$ cat config.mk
export PLATFORM = asap7
export DESIGN_NAME = traffic_sensor_conditioner
export DESIGN_NICKNAME = d
export VERILOG_FILES = /design/src/rtl/light_package.sv /design/src/rtl/sensor_channel.sv /design/src/rtl/traffic_sensor_conditioner.sv
export SDC_FILE = /design/constraint.sdc
export NUM_CORES = 1
export LEC_CHECK = 0
export BUFFER_PORTS_ARGS = -buffer_cell BUFx2_ASAP7_75t_R
export CAP_MARGIN = 0
export CELL_PAD_IN_SITES_DETAIL_PLACEMENT = 0
export CELL_PAD_IN_SITES_GLOBAL_PLACEMENT = 1
export CORE_UTILIZATION = 40
export CORNER = BC
export DETAILED_ROUTE_END_ITERATION = 10
export GPL_ROUTABILITY_DRIVEN = 1
export GPL_TIMING_DRIVEN = 0
export PLACE_DENSITY_LB_ADDON = 0.1
export SYNTH_ARGS = -nofsm -noshare
export SYNTH_HDL_FRONTEND = slang
export SYNTH_SLANG_ARGS = --single-unit
$ cat constraint.sdc
# times in ps, capacitances in fF
create_clock -name clk -period 210 [get_ports clk]
set_clock_uncertainty 20 [all_clocks]
set_input_delay 63 -clock clk [delete_from_list [all_inputs] [get_ports clk]]
set_output_delay 63 -clock clk [all_outputs]
set_load 1 [all_outputs]
$ cat src/rtl/light_package.sv
// Shared types and defaults for the traffic light controller and its
// sensor-conditioning front end.
//   colors         : light colour driven by the controller, fed back per channel
//   sensor_state_t : per-channel detector state
//   *_DEF          : default debounce / stuck-detector parameters
package light_package;

  typedef enum logic [1:0] {
    red    = 2'd0,
    yellow = 2'd1,
    green  = 2'd2
  } colors;

  typedef enum logic [2:0] {
    IDLE    = 3'd0,
    RISE    = 3'd1,
    PRESENT = 3'd2,
    FALL    = 3'd3,
    STUCK   = 3'd4
  } sensor_state_t;

  localparam int unsigned DEB_ON_DEF    = 3;
  localparam int unsigned DEB_OFF_DEF   = 2;
  localparam int unsigned STUCK_MAX_DEF = 60;
  localparam int unsigned NUM_CH        = 5;

  // A vehicle is considered present from debounced arrival until debounced departure.
  function automatic logic is_present(input sensor_state_t st);
    return (st == PRESENT) || (st == FALL) || (st == STUCK);
  endfunction

endpackage

$ cat src/rtl/sensor_channel.sv
// One loop-detector channel: 2-flop synchroniser, debounce / stuck state
// machine and a call latch that remembers demand while the light is red.
//   clk, reset : clock, synchronous active-high reset
//   raw_i      : asynchronous loop-detector level
//   light_i    : current light for this channel
//   sensor_o   : conditioned demand (present or latched call)
//   fault_o    : detector declared stuck-on
module sensor_channel
  import light_package::*;
#(
  parameter int unsigned DEB_ON    = DEB_ON_DEF,
  parameter int unsigned DEB_OFF   = DEB_OFF_DEF,
  parameter int unsigned STUCK_MAX = STUCK_MAX_DEF
) (
  input  logic  clk,
  input  logic  reset,
  input  logic  raw_i,
  input  colors light_i,
  output logic  sensor_o,
  output logic  fault_o
);

  localparam int unsigned CW = $clog2(STUCK_MAX + 1);
  localparam logic [CW-1:0] ONE        = CW'(1);
  localparam logic [CW-1:0] DON_LAST   = CW'(DEB_ON - 1);
  localparam logic [CW-1:0] DOFF_LAST  = CW'(DEB_OFF - 1);
  localparam logic [CW-1:0] SCNT_LAST  = CW'(STUCK_MAX - 1);

  logic          sync1_q, sync2_q;
  sensor_state_t state_q, state_d;
  logic [CW-1:0] dcnt_q, dcnt_d;
  logic [CW-1:0] scnt_q, scnt_d;
  logic          call_q, call_d;
  logic          sensor_q, fault_q;

  // Next-state, counter and call-latch logic.
  always_comb begin
    state_d = state_q;
    dcnt_d  = dcnt_q;
    scnt_d  = scnt_q;
    call_d  = call_q;

    case (state_q)
      IDLE: begin
        dcnt_d = '0;
        scnt_d = '0;
        if (sync2_q) begin
          if (DEB_ON == 1) begin
            state_d = PRESENT;
          end else begin
            state_d = RISE;
            dcnt_d  = ONE;
          end
        end
      end
      RISE: begin
        if (!sync2_q) begin
          state_d = IDLE;
          dcnt_d  = '0;
        end else if (dcnt_q == DON_LAST) begin
          state_d = PRESENT;
          dcnt_d  = '0;
        end else begin
          dcnt_d = dcnt_q + ONE;
        end
      end
      PRESENT: begin
        if (!sync2_q) begin
          if (DEB_OFF == 1) begin
            state_d = IDLE;
            dcnt_d  = '0;
            scnt_d  = '0;
          end else begin
            state_d = FALL;
            dcnt_d  = ONE;
          end
        end else if (scnt_q >= SCNT_LAST) begin
          state_d = STUCK;
          dcnt_d  = '0;
        end else begin
          scnt_d = scnt_q + ONE;
        end
      end
      FALL: begin
        // A short dropout returns to PRESENT without losing stuck progress.
        if (sync2_q) begin
          state_d = PRESENT;
          dcnt_d  = '0;
        end else if (dcnt_q == DOFF_LAST) begin
          state_d = IDLE;
          dcnt_d  = '0;
          scnt_d  = '0;
        end else begin
          dcnt_d = dcnt_q + ONE;
          if (scnt_q < SCNT_LAST) scnt_d = scnt_q + ONE;
        end
      end
      STUCK: begin
        // Only a debounced release gets out of STUCK.
        if (sync2_q) begin
          dcnt_d = '0;
        end else if (dcnt_q == DOFF_LAST) begin
          state_d = IDLE;
          dcnt_d  = '0;
          scnt_d  = '0;
        end else begin
          dcnt_d = dcnt_q + ONE;
        end
      end
      default: begin
        state_d = IDLE;
        dcnt_d  = '0;
        scnt_d  = '0;
      end
    endcase

    // Green clears, yellow holds, red (or any unused code) latches demand.
    if (light_i == green) begin
      call_d = 1'b0;
    end else if (light_i == yellow) begin
      call_d = call_q;
    end else if (is_present(state_q)) begin
      call_d = 1'b1;
    end
  end

  // State and registered outputs; outputs track the next registered state.
  always_ff @(posedge clk) begin
    if (reset) begin
      sync1_q  <= 1'b0;
      sync2_q  <= 1'b0;
      state_q  <= IDLE;
      dcnt_q   <= '0;
      scnt_q   <= '0;
      call_q   <= 1'b0;
      sensor_q <= 1'b0;
      fault_q  <= 1'b0;
    end else begin
      sync1_q  <= raw_i;
      sync2_q  <= sync1_q;
      state_q  <= state_d;
      dcnt_q   <= dcnt_d;
      scnt_q   <= scnt_d;
      call_q   <= call_d;
      sensor_q <= is_present(state_d) || call_d;
      fault_q  <= (state_d == STUCK);
    end
  end

  assign sensor_o = sensor_q;
  assign fault_o  = fault_q;

endmodule

$ cat src/rtl/traffic_sensor_conditioner.sv
// Conditions the five raw loop-detector inputs into clean *_sensor demands
// for the 3-street traffic light controller; one independent channel each.
//   clk, reset      : clock, synchronous active-high reset
//   raw_*           : asynchronous loop-detector levels
//   *_light         : current light per channel, fed back from the controller
//   *_sensor        : conditioned demand per channel
//   fault[4:0]      : stuck flags {ns, w_left, e_left, w_str, e_str}
module traffic_sensor_conditioner
  import light_package::*;
#(
  parameter int unsigned DEB_ON    = DEB_ON_DEF,
  parameter int unsigned DEB_OFF   = DEB_OFF_DEF,
  parameter int unsigned STUCK_MAX = STUCK_MAX_DEF
) (
  input  logic              clk,
  input  logic              reset,
  input  logic              raw_e_str,
  input  logic              raw_w_str,
  input  logic              raw_e_left,
  input  logic              raw_w_left,
  input  logic              raw_ns,
  input  colors             e_str_light,
  input  colors             w_str_light,
  input  colors             e_left_light,
  input  colors             w_left_light,
  input  colors             ns_light,
  output logic              e_str_sensor,
  output logic              w_str_sensor,
  output logic              e_left_sensor,
  output logic              w_left_sensor,
  output logic              ns_sensor,
  output logic [NUM_CH-1:0] fault
);

  logic [NUM_CH-1:0] raw_v;
  logic [NUM_CH-1:0] sensor_v;
  colors             light_v [NUM_CH];

  assign raw_v      = {raw_ns, raw_w_left, raw_e_left, raw_w_str, raw_e_str};
  assign light_v[0] = e_str_light;
  assign light_v[1] = w_str_light;
  assign light_v[2] = e_left_light;
  assign light_v[3] = w_left_light;
  assign light_v[4] = ns_light;

  for (genvar i = 0; i < NUM_CH; i++) begin : g_ch
    sensor_channel #(
      .DEB_ON   (DEB_ON),
      .DEB_OFF  (DEB_OFF),
      .STUCK_MAX(STUCK_MAX)
    ) u_ch (
      .clk     (clk),
      .reset   (reset),
      .raw_i   (raw_v[i]),
      .light_i (light_v[i]),
      .sensor_o(sensor_v[i]),
      .fault_o (fault[i])
    );
  end

  assign e_str_sensor  = sensor_v[0];
  assign w_str_sensor  = sensor_v[1];
  assign e_left_sensor = sensor_v[2];
  assign w_left_sensor = sensor_v[3];
  assign ns_sensor     = sensor_v[4];

endmodule

$ cat asap7_excerpts/config.mk
# Some lines of asap7/config.mk
# The design's config.mk overrides what is set with ?=.
export DONT_USE_CELLS          = *x1p*_ASAP7* *xp*_ASAP7*
export DONT_USE_CELLS          += SDF* ICG*
export PLACE_DENSITY ?= 0.60
export MIN_ROUTING_LAYER       ?= M2
export MIN_CLK_ROUTING_LAYER   ?= M4
export MAX_ROUTING_LAYER       ?= M7
$ cat asap7_excerpts/tech.lef
# Some lines of asap7/lef/asap7_tech_1x_201209.lef
LAYER M1
  TYPE ROUTING ;
  DIRECTION VERTICAL ;
  PITCH 0.036 ;
  WIDTH 0.018 ;
END M1
LAYER M2
  TYPE ROUTING ;
  DIRECTION HORIZONTAL ;
  WIDTH 0.018 ;
  PITCH 0.045 0.036 ;
END M2
LAYER M3
  TYPE ROUTING ;
  DIRECTION VERTICAL ;
  PITCH 0.036 ;
  WIDTH 0.018 ;
END M3
LAYER M4
  TYPE ROUTING ;
  DIRECTION HORIZONTAL ;
  PITCH 0.048 ;
  WIDTH 0.024 ;
END M4
LAYER M5
  TYPE ROUTING ;
  DIRECTION VERTICAL ;
  PITCH 0.048 ;
  WIDTH 0.024 ;
END M5
LAYER M6
  TYPE ROUTING ;
  DIRECTION HORIZONTAL ;
  PITCH 0.064 ;
  WIDTH 0.032 ;
END M6
LAYER M7
  TYPE ROUTING ;
  DIRECTION VERTICAL ;
  PITCH 0.064 ;
  WIDTH 0.032 ;
  TYPE ROUTING ;
  DIRECTION VERTICAL ;
END M7
# Some lines of asap7/lef/asap7sc7p5t_28_R_1x_220121a.lef
SITE asap7sc7p5t
  CLASS CORE ;
  SIZE 0.054 BY 0.270 ;
END asap7sc7p5t
$ cat asap7_excerpts/setRC.tcl
# Some lines of asap7/setRC.tcl
# Resistance in kohm and capacitance in fF, per um of wire. Final timing uses extracted values instead.
set_layer_rc -layer M2 -resistance 4.62311E-02 -capacitance 1.84542E-01
set_layer_rc -layer M3 -resistance 3.63251E-02 -capacitance 1.53955E-01
set_layer_rc -layer M4 -resistance 2.03083E-02 -capacitance 1.89434E-01
set_layer_rc -layer M5 -resistance 1.93005E-02 -capacitance 1.71593E-01
set_layer_rc -layer M6 -resistance 1.18619E-02 -capacitance 1.76146E-01
set_layer_rc -layer M7 -resistance 1.25311E-02 -capacitance 1.47030E-01
set_wire_rc -signal -resistance 3.23151E-02 -capacitance 1.73323E-01
set_wire_rc -clock -resistance 5.13971E-02 -capacitance 1.44549E-01
$ cat asap7_excerpts/cells.lib
/* Parts of the Liberty data used for synthesis and timing (excerpt, values as in the source).
   Cells: for some kinds of gate, the type with the most total area after synthesis. It also covers
   part of the worst setup path after layout. Some of that path's arcs have their delay table, in
   full. Of an arc's conditions, only those that set its delay on the path are kept. All files have
   the units and conditions of the first. Everything else is left out. */
/* asap7/lib/NLDM/asap7sc7p5t_AO_RVT_FF_nldm_211120.lib.gz */
library (asap7sc7p5t_AO_RVT_FF_nldm_211120) {
  delay_model : table_lookup;
  capacitive_load_unit (1,ff);
  leakage_power_unit : "1pW";
  time_unit : "1ps";
  voltage_unit : "1V";
  nom_temperature : 0;
  nom_voltage : 0.77;
  operating_conditions (PVT_0P77V_0C) {
    process : 1;
    temperature : 0;
    voltage : 0.77;
  }
  lu_table_template (delay_template_7x7_x1) {
    variable_1 : input_net_transition;
    variable_2 : total_output_net_capacitance;
  }
  cell (AO21x1_ASAP7_75t_R) {
    area : 0.08748;
    leakage_power () {
      value : 82.0151;
    }
    pin (Y) {
      direction : output;
      function : "(A1 * A2) + (B)";
    }
    pin (A1) {
      direction : input;
      capacitance : 0.620008;
    }
    pin (A2) {
      direction : input;
      capacitance : 0.634173;
    }
    pin (B) {
      direction : input;
      capacitance : 0.634463;
    }
  }
  cell (AO32x1_ASAP7_75t_R) {
    area : 0.11664;
    pin (Y) {
      direction : output;
      function : "(A1 * A2 * A3) + (B1 * B2)";
      timing () {
        related_pin : "A1";
        timing_sense : positive_unate;
        timing_type : combinational;
        when : "(A2 * A3 * B1 * !B2)";
        cell_fall (delay_template_7x7_x1) {
          index_1 ("5, 10, 20, 40, 80, 160, 320");
          index_2 ("0.72, 1.44, 2.88, 5.76, 11.52, 23.04, 46.08");
          values ( \
            "19.0594, 21.4752, 25.5219, 32.6921, 46.241, 72.9245, 126.167", \
            "20.1212, 22.5202, 26.5851, 33.7685, 47.3109, 73.9946, 127.242", \
            "22.2745, 24.6839, 28.7364, 35.9166, 49.4626, 76.1512, 129.395", \
            "25.8378, 28.3334, 32.4713, 39.7954, 53.3526, 80.054, 133.298", \
            "31.3692, 34.0293, 38.3003, 45.7077, 59.4273, 86.2026, 139.462", \
            "39.832, 42.6847, 47.2211, 54.7977, 68.5807, 95.3954, 148.819", \
            "52.8135, 55.9548, 60.9936, 68.9786, 83.1343, 110.038, 163.505" \
          );
        }
      }
    }
    pin (A1) {
      direction : input;
      capacitance : 0.555933;
    }
    pin (A2) {
      direction : input;
      capacitance : 0.469737;
    }
    pin (A3) {
      direction : input;
      capacitance : 0.517448;
    }
    pin (B1) {
      direction : input;
      capacitance : 0.485909;
    }
    pin (B2) {
      direction : input;
      capacitance : 0.443089;
    }
  }
}
/* asap7/lib/NLDM/asap7sc7p5t_INVBUF_RVT_FF_nldm_220122.lib.gz */
library (asap7sc7p5t_INVBUF_RVT_FF_nldm_211120) {
  cell (INVx1_ASAP7_75t_R) {
    area : 0.04374;
    leakage_power () {
      value : 32.6162;
    }
    pin (Y) {
      direction : output;
      function : "!A";
    }
    pin (A) {
      direction : input;
      capacitance : 0.683716;
    }
  }
}
/* asap7/lib/NLDM/asap7sc7p5t_OA_RVT_FF_nldm_211120.lib.gz */
library (asap7sc7p5t_OA_RVT_FF_nldm_211120) {
  lu_table_template (delay_template_7x7_x1) {
    variable_1 : input_net_transition;
    variable_2 : total_output_net_capacitance;
  }
  cell (OA21x2_ASAP7_75t_R) {
    area : 0.10206;
    pin (Y) {
      direction : output;
      function : "(A1 * B) + (A2 * B)";
      timing () {
        related_pin : "A2";
        timing_sense : positive_unate;
        timing_type : combinational;
        cell_rise (delay_template_7x7_x1) {
          index_1 ("5, 10, 20, 40, 80, 160, 320");
          index_2 ("1.44, 2.88, 5.76, 11.52, 23.04, 46.08, 92.16");
          values ( \
            "15.2143, 17.7537, 22.1247, 30.0631, 45.4002, 75.8248, 136.576", \
            "16.5926, 19.1316, 23.4977, 31.4478, 46.7988, 77.2226, 137.975", \
            "19.3188, 21.8512, 26.2193, 34.1652, 49.5141, 79.9477, 140.704", \
            "23.0486, 25.6471, 30.0836, 38.1596, 53.4996, 83.9296, 144.691", \
            "27.9889, 30.6304, 35.08, 43.1209, 58.5988, 89.0958, 149.844", \
            "34.1235, 36.9987, 41.5767, 49.6588, 64.9275, 95.4723, 156.282", \
            "41.4966, 44.7201, 49.645, 57.9895, 73.3779, 103.632, 164.604" \
          );
        }
      }
    }
    pin (A1) {
      direction : input;
      capacitance : 0.618357;
    }
    pin (A2) {
      direction : input;
      capacitance : 0.64849;
    }
    pin (B) {
      direction : input;
      capacitance : 0.636321;
    }
  }
}
/* asap7/lib/NLDM/asap7sc7p5t_SIMPLE_RVT_FF_nldm_211120.lib.gz */
library (asap7sc7p5t_SIMPLE_RVT_FF_nldm_250407) {
  cell (AND2x2_ASAP7_75t_R) {
    area : 0.08748;
    cell_leakage_power : 91.3895;
    leakage_power () {
      value : 91.3895;
    }
    pin (Y) {
      direction : output;
      function : "(A * B)";
    }
    pin (A) {
      direction : input;
      capacitance : 0.565527;
    }
    pin (B) {
      direction : input;
      capacitance : 0.577011;
    }
  }
  cell (OR3x1_ASAP7_75t_R) {
    area : 0.08748;
    cell_leakage_power : 72.8067;
    leakage_power () {
      value : 72.8067;
    }
    pin (Y) {
      direction : output;
      function : "(A) + (B) + (C)";
    }
    pin (A) {
      direction : input;
      capacitance : 0.653695;
    }
    pin (B) {
      direction : input;
      capacitance : 0.613187;
    }
    pin (C) {
      direction : input;
      capacitance : 0.646268;
    }
  }
}
/* asap7/lib/NLDM/asap7sc7p5t_SEQ_RVT_FF_nldm_220123.lib */
library (asap7sc7p5t_SEQ_RVT_FF_nldm_220123) {
  cell (DFFHQNx1_ASAP7_75t_R) {
    area : 0.2916;
    leakage_power () {
      value : 150.698;
    }
    pin (QN) {
      direction : output;
      function : "IQN";
    }
    pin (CLK) {
      direction : input;
      capacitance : 0.52201;
    }
    pin (D) {
      direction : input;
      capacitance : 0.62135;
    }
    ff (IQN,IQNN) {
      clocked_on : "CLK";
      next_state : "!D";
    }
  }
}
# ---- Use of the excerpt's cells after synthesis
# lib_cell n total_area_um2
set synth_cells_by_type {}
lappend synth_cells_by_type {DFFHQNx1 95 27.702}
lappend synth_cells_by_type {AO21x1 54 4.724}
lappend synth_cells_by_type {OR3x1 54 4.724}
lappend synth_cells_by_type {AND2x2 48 4.199}
lappend synth_cells_by_type {INVx1 93 4.068}
lappend synth_cells_by_type {AO32x1 30 3.499}
lappend synth_cells_by_type {OA21x2 34 3.470}
lappend synth_cells_by_type {{types not in the excerpt (30)} 283 30.166}
lappend synth_cells_by_type {{all cells} 691 82.552}

# ---- Worst setup path after layout, arc by arc
# Loads are pin plus wire capacitance. Wire resistance can move a delay away from a plain table lookup.
dict set report layout_launch {
  path_type {register to register}
  launch_clk_at_ps 49.1
}
# lib_cell pins edges input_wire_delay_ps in_slew_ps fanout load_fF cell_delay_ps
set layout_arcs {}
lappend layout_arcs {DFFHQNx1 {CLK to QN} {rise to rise} 0.0 21.6 4 3.13 47.6}
lappend layout_arcs {AND4x1 {C to Y} {rise to rise} 0.3 27.7 2 1.57 27.6}
lappend layout_arcs {AND3x2 {C to Y} {rise to rise} 0.2 15.8 2 1.97 23.3}
lappend layout_arcs {OA21x2 {A2 to Y} {rise to rise} 0.4 12.7 2 1.64 17.6}
lappend layout_arcs {AOI221x1 {A2 to Y} {rise to fall} 0.1 9.3 5 3.96 26.4}
lappend layout_arcs {BUFx3 {A to Y} {fall to fall} 0.5 49.1 2 1.47 22.9}
lappend layout_arcs {AO21x1 {B to Y} {fall to fall} 0.1 7.5 1 0.71 15.5}
lappend layout_arcs {AO32x1 {A1 to Y} {fall to fall} 0.1 7.3 1 0.72 19.5}
dict set report layout_path_end {
  arrival_time_ps 251.1
  required_ps 238.8
  slack_ps -12.3
}

==> impl_metrics.toml <==
[floorplanning]
fp.dieH_um = 16.4
rows = 52
num_io_pins = 27
die_x_um = 16.4
initial_core_util = 0.411
core_area_sq_um = 201
die_area_sq_um = 268

[synth]
synth_seq_cells = 95
synth_top_area_frac = 0.336
synth.largest_area_cell = "DFFHQNx1"
ys.flop_type = "DFFHQNx1"
synth_nets = 708
synthArstFlopShare = 0
synth.area.top_cells = "DFFHQNx1, AO21x1, OR3x1"
syn-cell-area_sq_um = 82.6
syn_inst = 691
syn_area_per_cell_sq_um = 0.119
yosysMostFrequentCell = "DFFHQNx1"
seq_area_frac_synth = 0.336
yosys-top-cells-count = "DFFHQNx1, INVx1, AO21x1, OR3x1, AND2x2"
synth_cell_type_count = 37
synth_warnings = 1

[routing]
vias = 6598
final_antenna_net_count = 0
wl_per_cell_um = 1.90
firstDrtPassIters = 4
wl_mm = 1.76
drt_iter0_markers = 157
post_drt_via_cell_ratio = 7.13
drc_errors = 0

[cts]
cts_num_sinks = 95
ctsLongestPathBuffers = 2
clkTransAtPathRegs_ps = 22
insertion_delay_ps = 50
htree_levels = 3
cts_buffers = 9
clock-root-buffer = "BUFx4"
cts_tree = "built"

[sta]
tightest_slew_ps = 53.3
drv_slew = 0
fin_crit_sh = 1.06
slew_headroom = 0.833
tns_ps = -134
layout_setup_ws_ps = -12.3
hold_ws_ps = 4.34
finalSetupViolCount = 29
fin_crit_ps = 222
rsz0062_at_grt = "true"
fmax_mhz = 4500
hold_viol_final = 0

[setup_path]
worstPathCellList = "AND4x1 > AND3x2 > OA21x2 > AOI221x1 > BUFx3 > AO21x1 > AO32x1"
required_ps = 239
cpPeakStageDelay_ps = 48
arrival_ps = 251
cp_slowest_cell = "DFFHQNx1"
crit_family = "compound AO/OA/AOI/OAI gates"
path_buf_inv = 1
start_kind = "register"
critPathKind = "register to register"
crit_fanout = 5
reg2reg_slack_ps = -12
cp-end-kind = "register"

[run_status]
violations = "negative setup slack"
status = "finished with violations"

[finish]
syn_to_final_growth_pct = 20.4
diodes = 0
drive_above_1_share = 0.419
nets = 833
design_area_sq_um = 99.4

[place]
portBuffers = 26
dpl_cell_area_sq_um = 87.9
pre_cts_slack_ps = -28.1
globalplace.congestion = 0.573
dpl.hpwl_mm = 1.18

[power_and_ir_drop]
finalPower_mw = 1.21
peakVddDrop_mv = 4.18
p_leak_nw = 76.7
p_per_area_nw_per_um2 = 12100

[global_routing]
grt_usage = 0.0806
grt_max_degree = 16
grt_overflow = 0
grt_pass1_wl_mm = 2.84
grt_pass1_vias = 6180

[worst_hold_path]
hold_class = "input pin to register"

[job]
maxCapViolCount = 0
worst reg2reg max path: cells and delay by family (launching register included):
kind | cells | stage delay (ps)
AO/OA/AOI/OAI | 4 | 80
buffers and inverters | 1 | 23
flip-flops | 1 | 48
AND/OR/NAND/NOR | 2 | 51
report_power, final:
group | internal [mW] | leakage [nW] | switching [mW]
registers | 0.682 | 16.2 | 0.00331
logic | 0.0396 | 59.1 | 0.0513
clock network | 0.195 | 1.41 | 0.235
total | 0.917 | 76.7 | 0.289
layout by cell type, fill, tap and decap left out, types with 7 or more instances in the layout:
master / netlist / layout
AND2x2: 48 / 42
AND3x1: 40 / 34
AND4x1: 11 / 10
AO21x1: 54 / 50
AO32x1: 30 / 30
AOI21x1: 9 / 9
AOI221x1: 9 / 9
BUFx2: 29 / 44
BUFx3: 4 / 91
BUFx4: 0 / 9
BUFx6f: 2 / 14
DFFHQNx1: 95 / 83
DFFHQNx2: 0 / 12
INVx1: 93 / 79
INVx2: 1 / 9
NAND2x1: 34 / 33
NOR2x1: 23 / 22
OA211x2: 17 / 17
OA21x2: 34 / 34
OAI21x1: 16 / 16
OR2x2: 18 / 18
OR3x1: 54 / 53
OR4x1: 14 / 14
OR5x1: 7 / 7
XNOR2x2: 8 / 8
worst paths after layout:
check / startpoint / end / depth (start not counted)
hold reg to reg: g_ch[3].u_ch.sync1_q$_SDFF_PP0_ / g_ch[3].u_ch.sync2_q$_SDFF_PP0_ / 1
setup reg to reg: g_ch[4].u_ch.dcnt_q[2]$_SDFFE_PP0P_ / g_ch[4].u_ch.scnt_q[1]$_SDFFE_PP0P_ / 7
hold / removal: raw_w_left / g_ch[3].u_ch.sync1_q$_SDFF_PP0_ / 2
setup / recovery: g_ch[4].u_ch.dcnt_q[2]$_SDFFE_PP0P_ / g_ch[4].u_ch.scnt_q[1]$_SDFFE_PP0P_ / 7
cell families after synthesis:
kind of cell / after synthesis / synth area share
compound gates: 192 / 0.265
xor+xnor: 12 / 0.0233
buf+inv: 129 / 0.0834
flops: 95 / 0.336
simple gates: 263 / 0.293
flip-flops by register name, summed over array words and instances (netlist names):
signal	flops
g_ch.u_ch.sync2_q	5
g_ch.u_ch.call_q	5
g_ch.u_ch.state_q	10
g_ch.u_ch.sync1_q	5
g_ch.u_ch.dcnt_q	30
g_ch.u_ch.fault_o	5
g_ch.u_ch.sensor_o	5
g_ch.u_ch.scnt_q	30
repair_timing:
action	in CTS	in global routing
endpoints found under the setup margin	54	56
hold endpoints to repair	0	3
hold buffers	0	3
resized for setup	44	28
setup buffers	69	24
pin swaps	37	35
metal layers:
layer  routed length [um]  vias to the layer above  share of wire  global-route usage
M1                      -                     2703              -                   -
M2                    732                     3576           0.42               0.183
M3                    895                      289           0.51               0.170
M4                     97                       30          0.055              0.0192
M5                     35                        0          0.020              0.0178
M6                      0                        0              0                   0
M7                      0                        -              0                   0
area by class of cell:
cell class | count | area (sq um)
clock inverters | 2 | 0.146
well taps | 104 | 3.03
fillers | 1103 | 102
plain buffers | 29 | 2.52
multi-input cells | 467 | 48.9
repair buffers | 120 | 10.8
flip-flops and latches | 95 | 27.9
inverters | 94 | 4.45
clock buffers | 14 | 1.65
metrics by stage:
stage | util | cells
6_report | 0.495 | 925
5_1_grt | 0.495 | 925
4_1_cts | 0.481 | 902
3_5_place_dp | 0.438 | 821
3_3_place_gp | 0.438 | 821
2_1_floorplan | - | 691
Note: power is estimated with default switching activity, not from simulation.
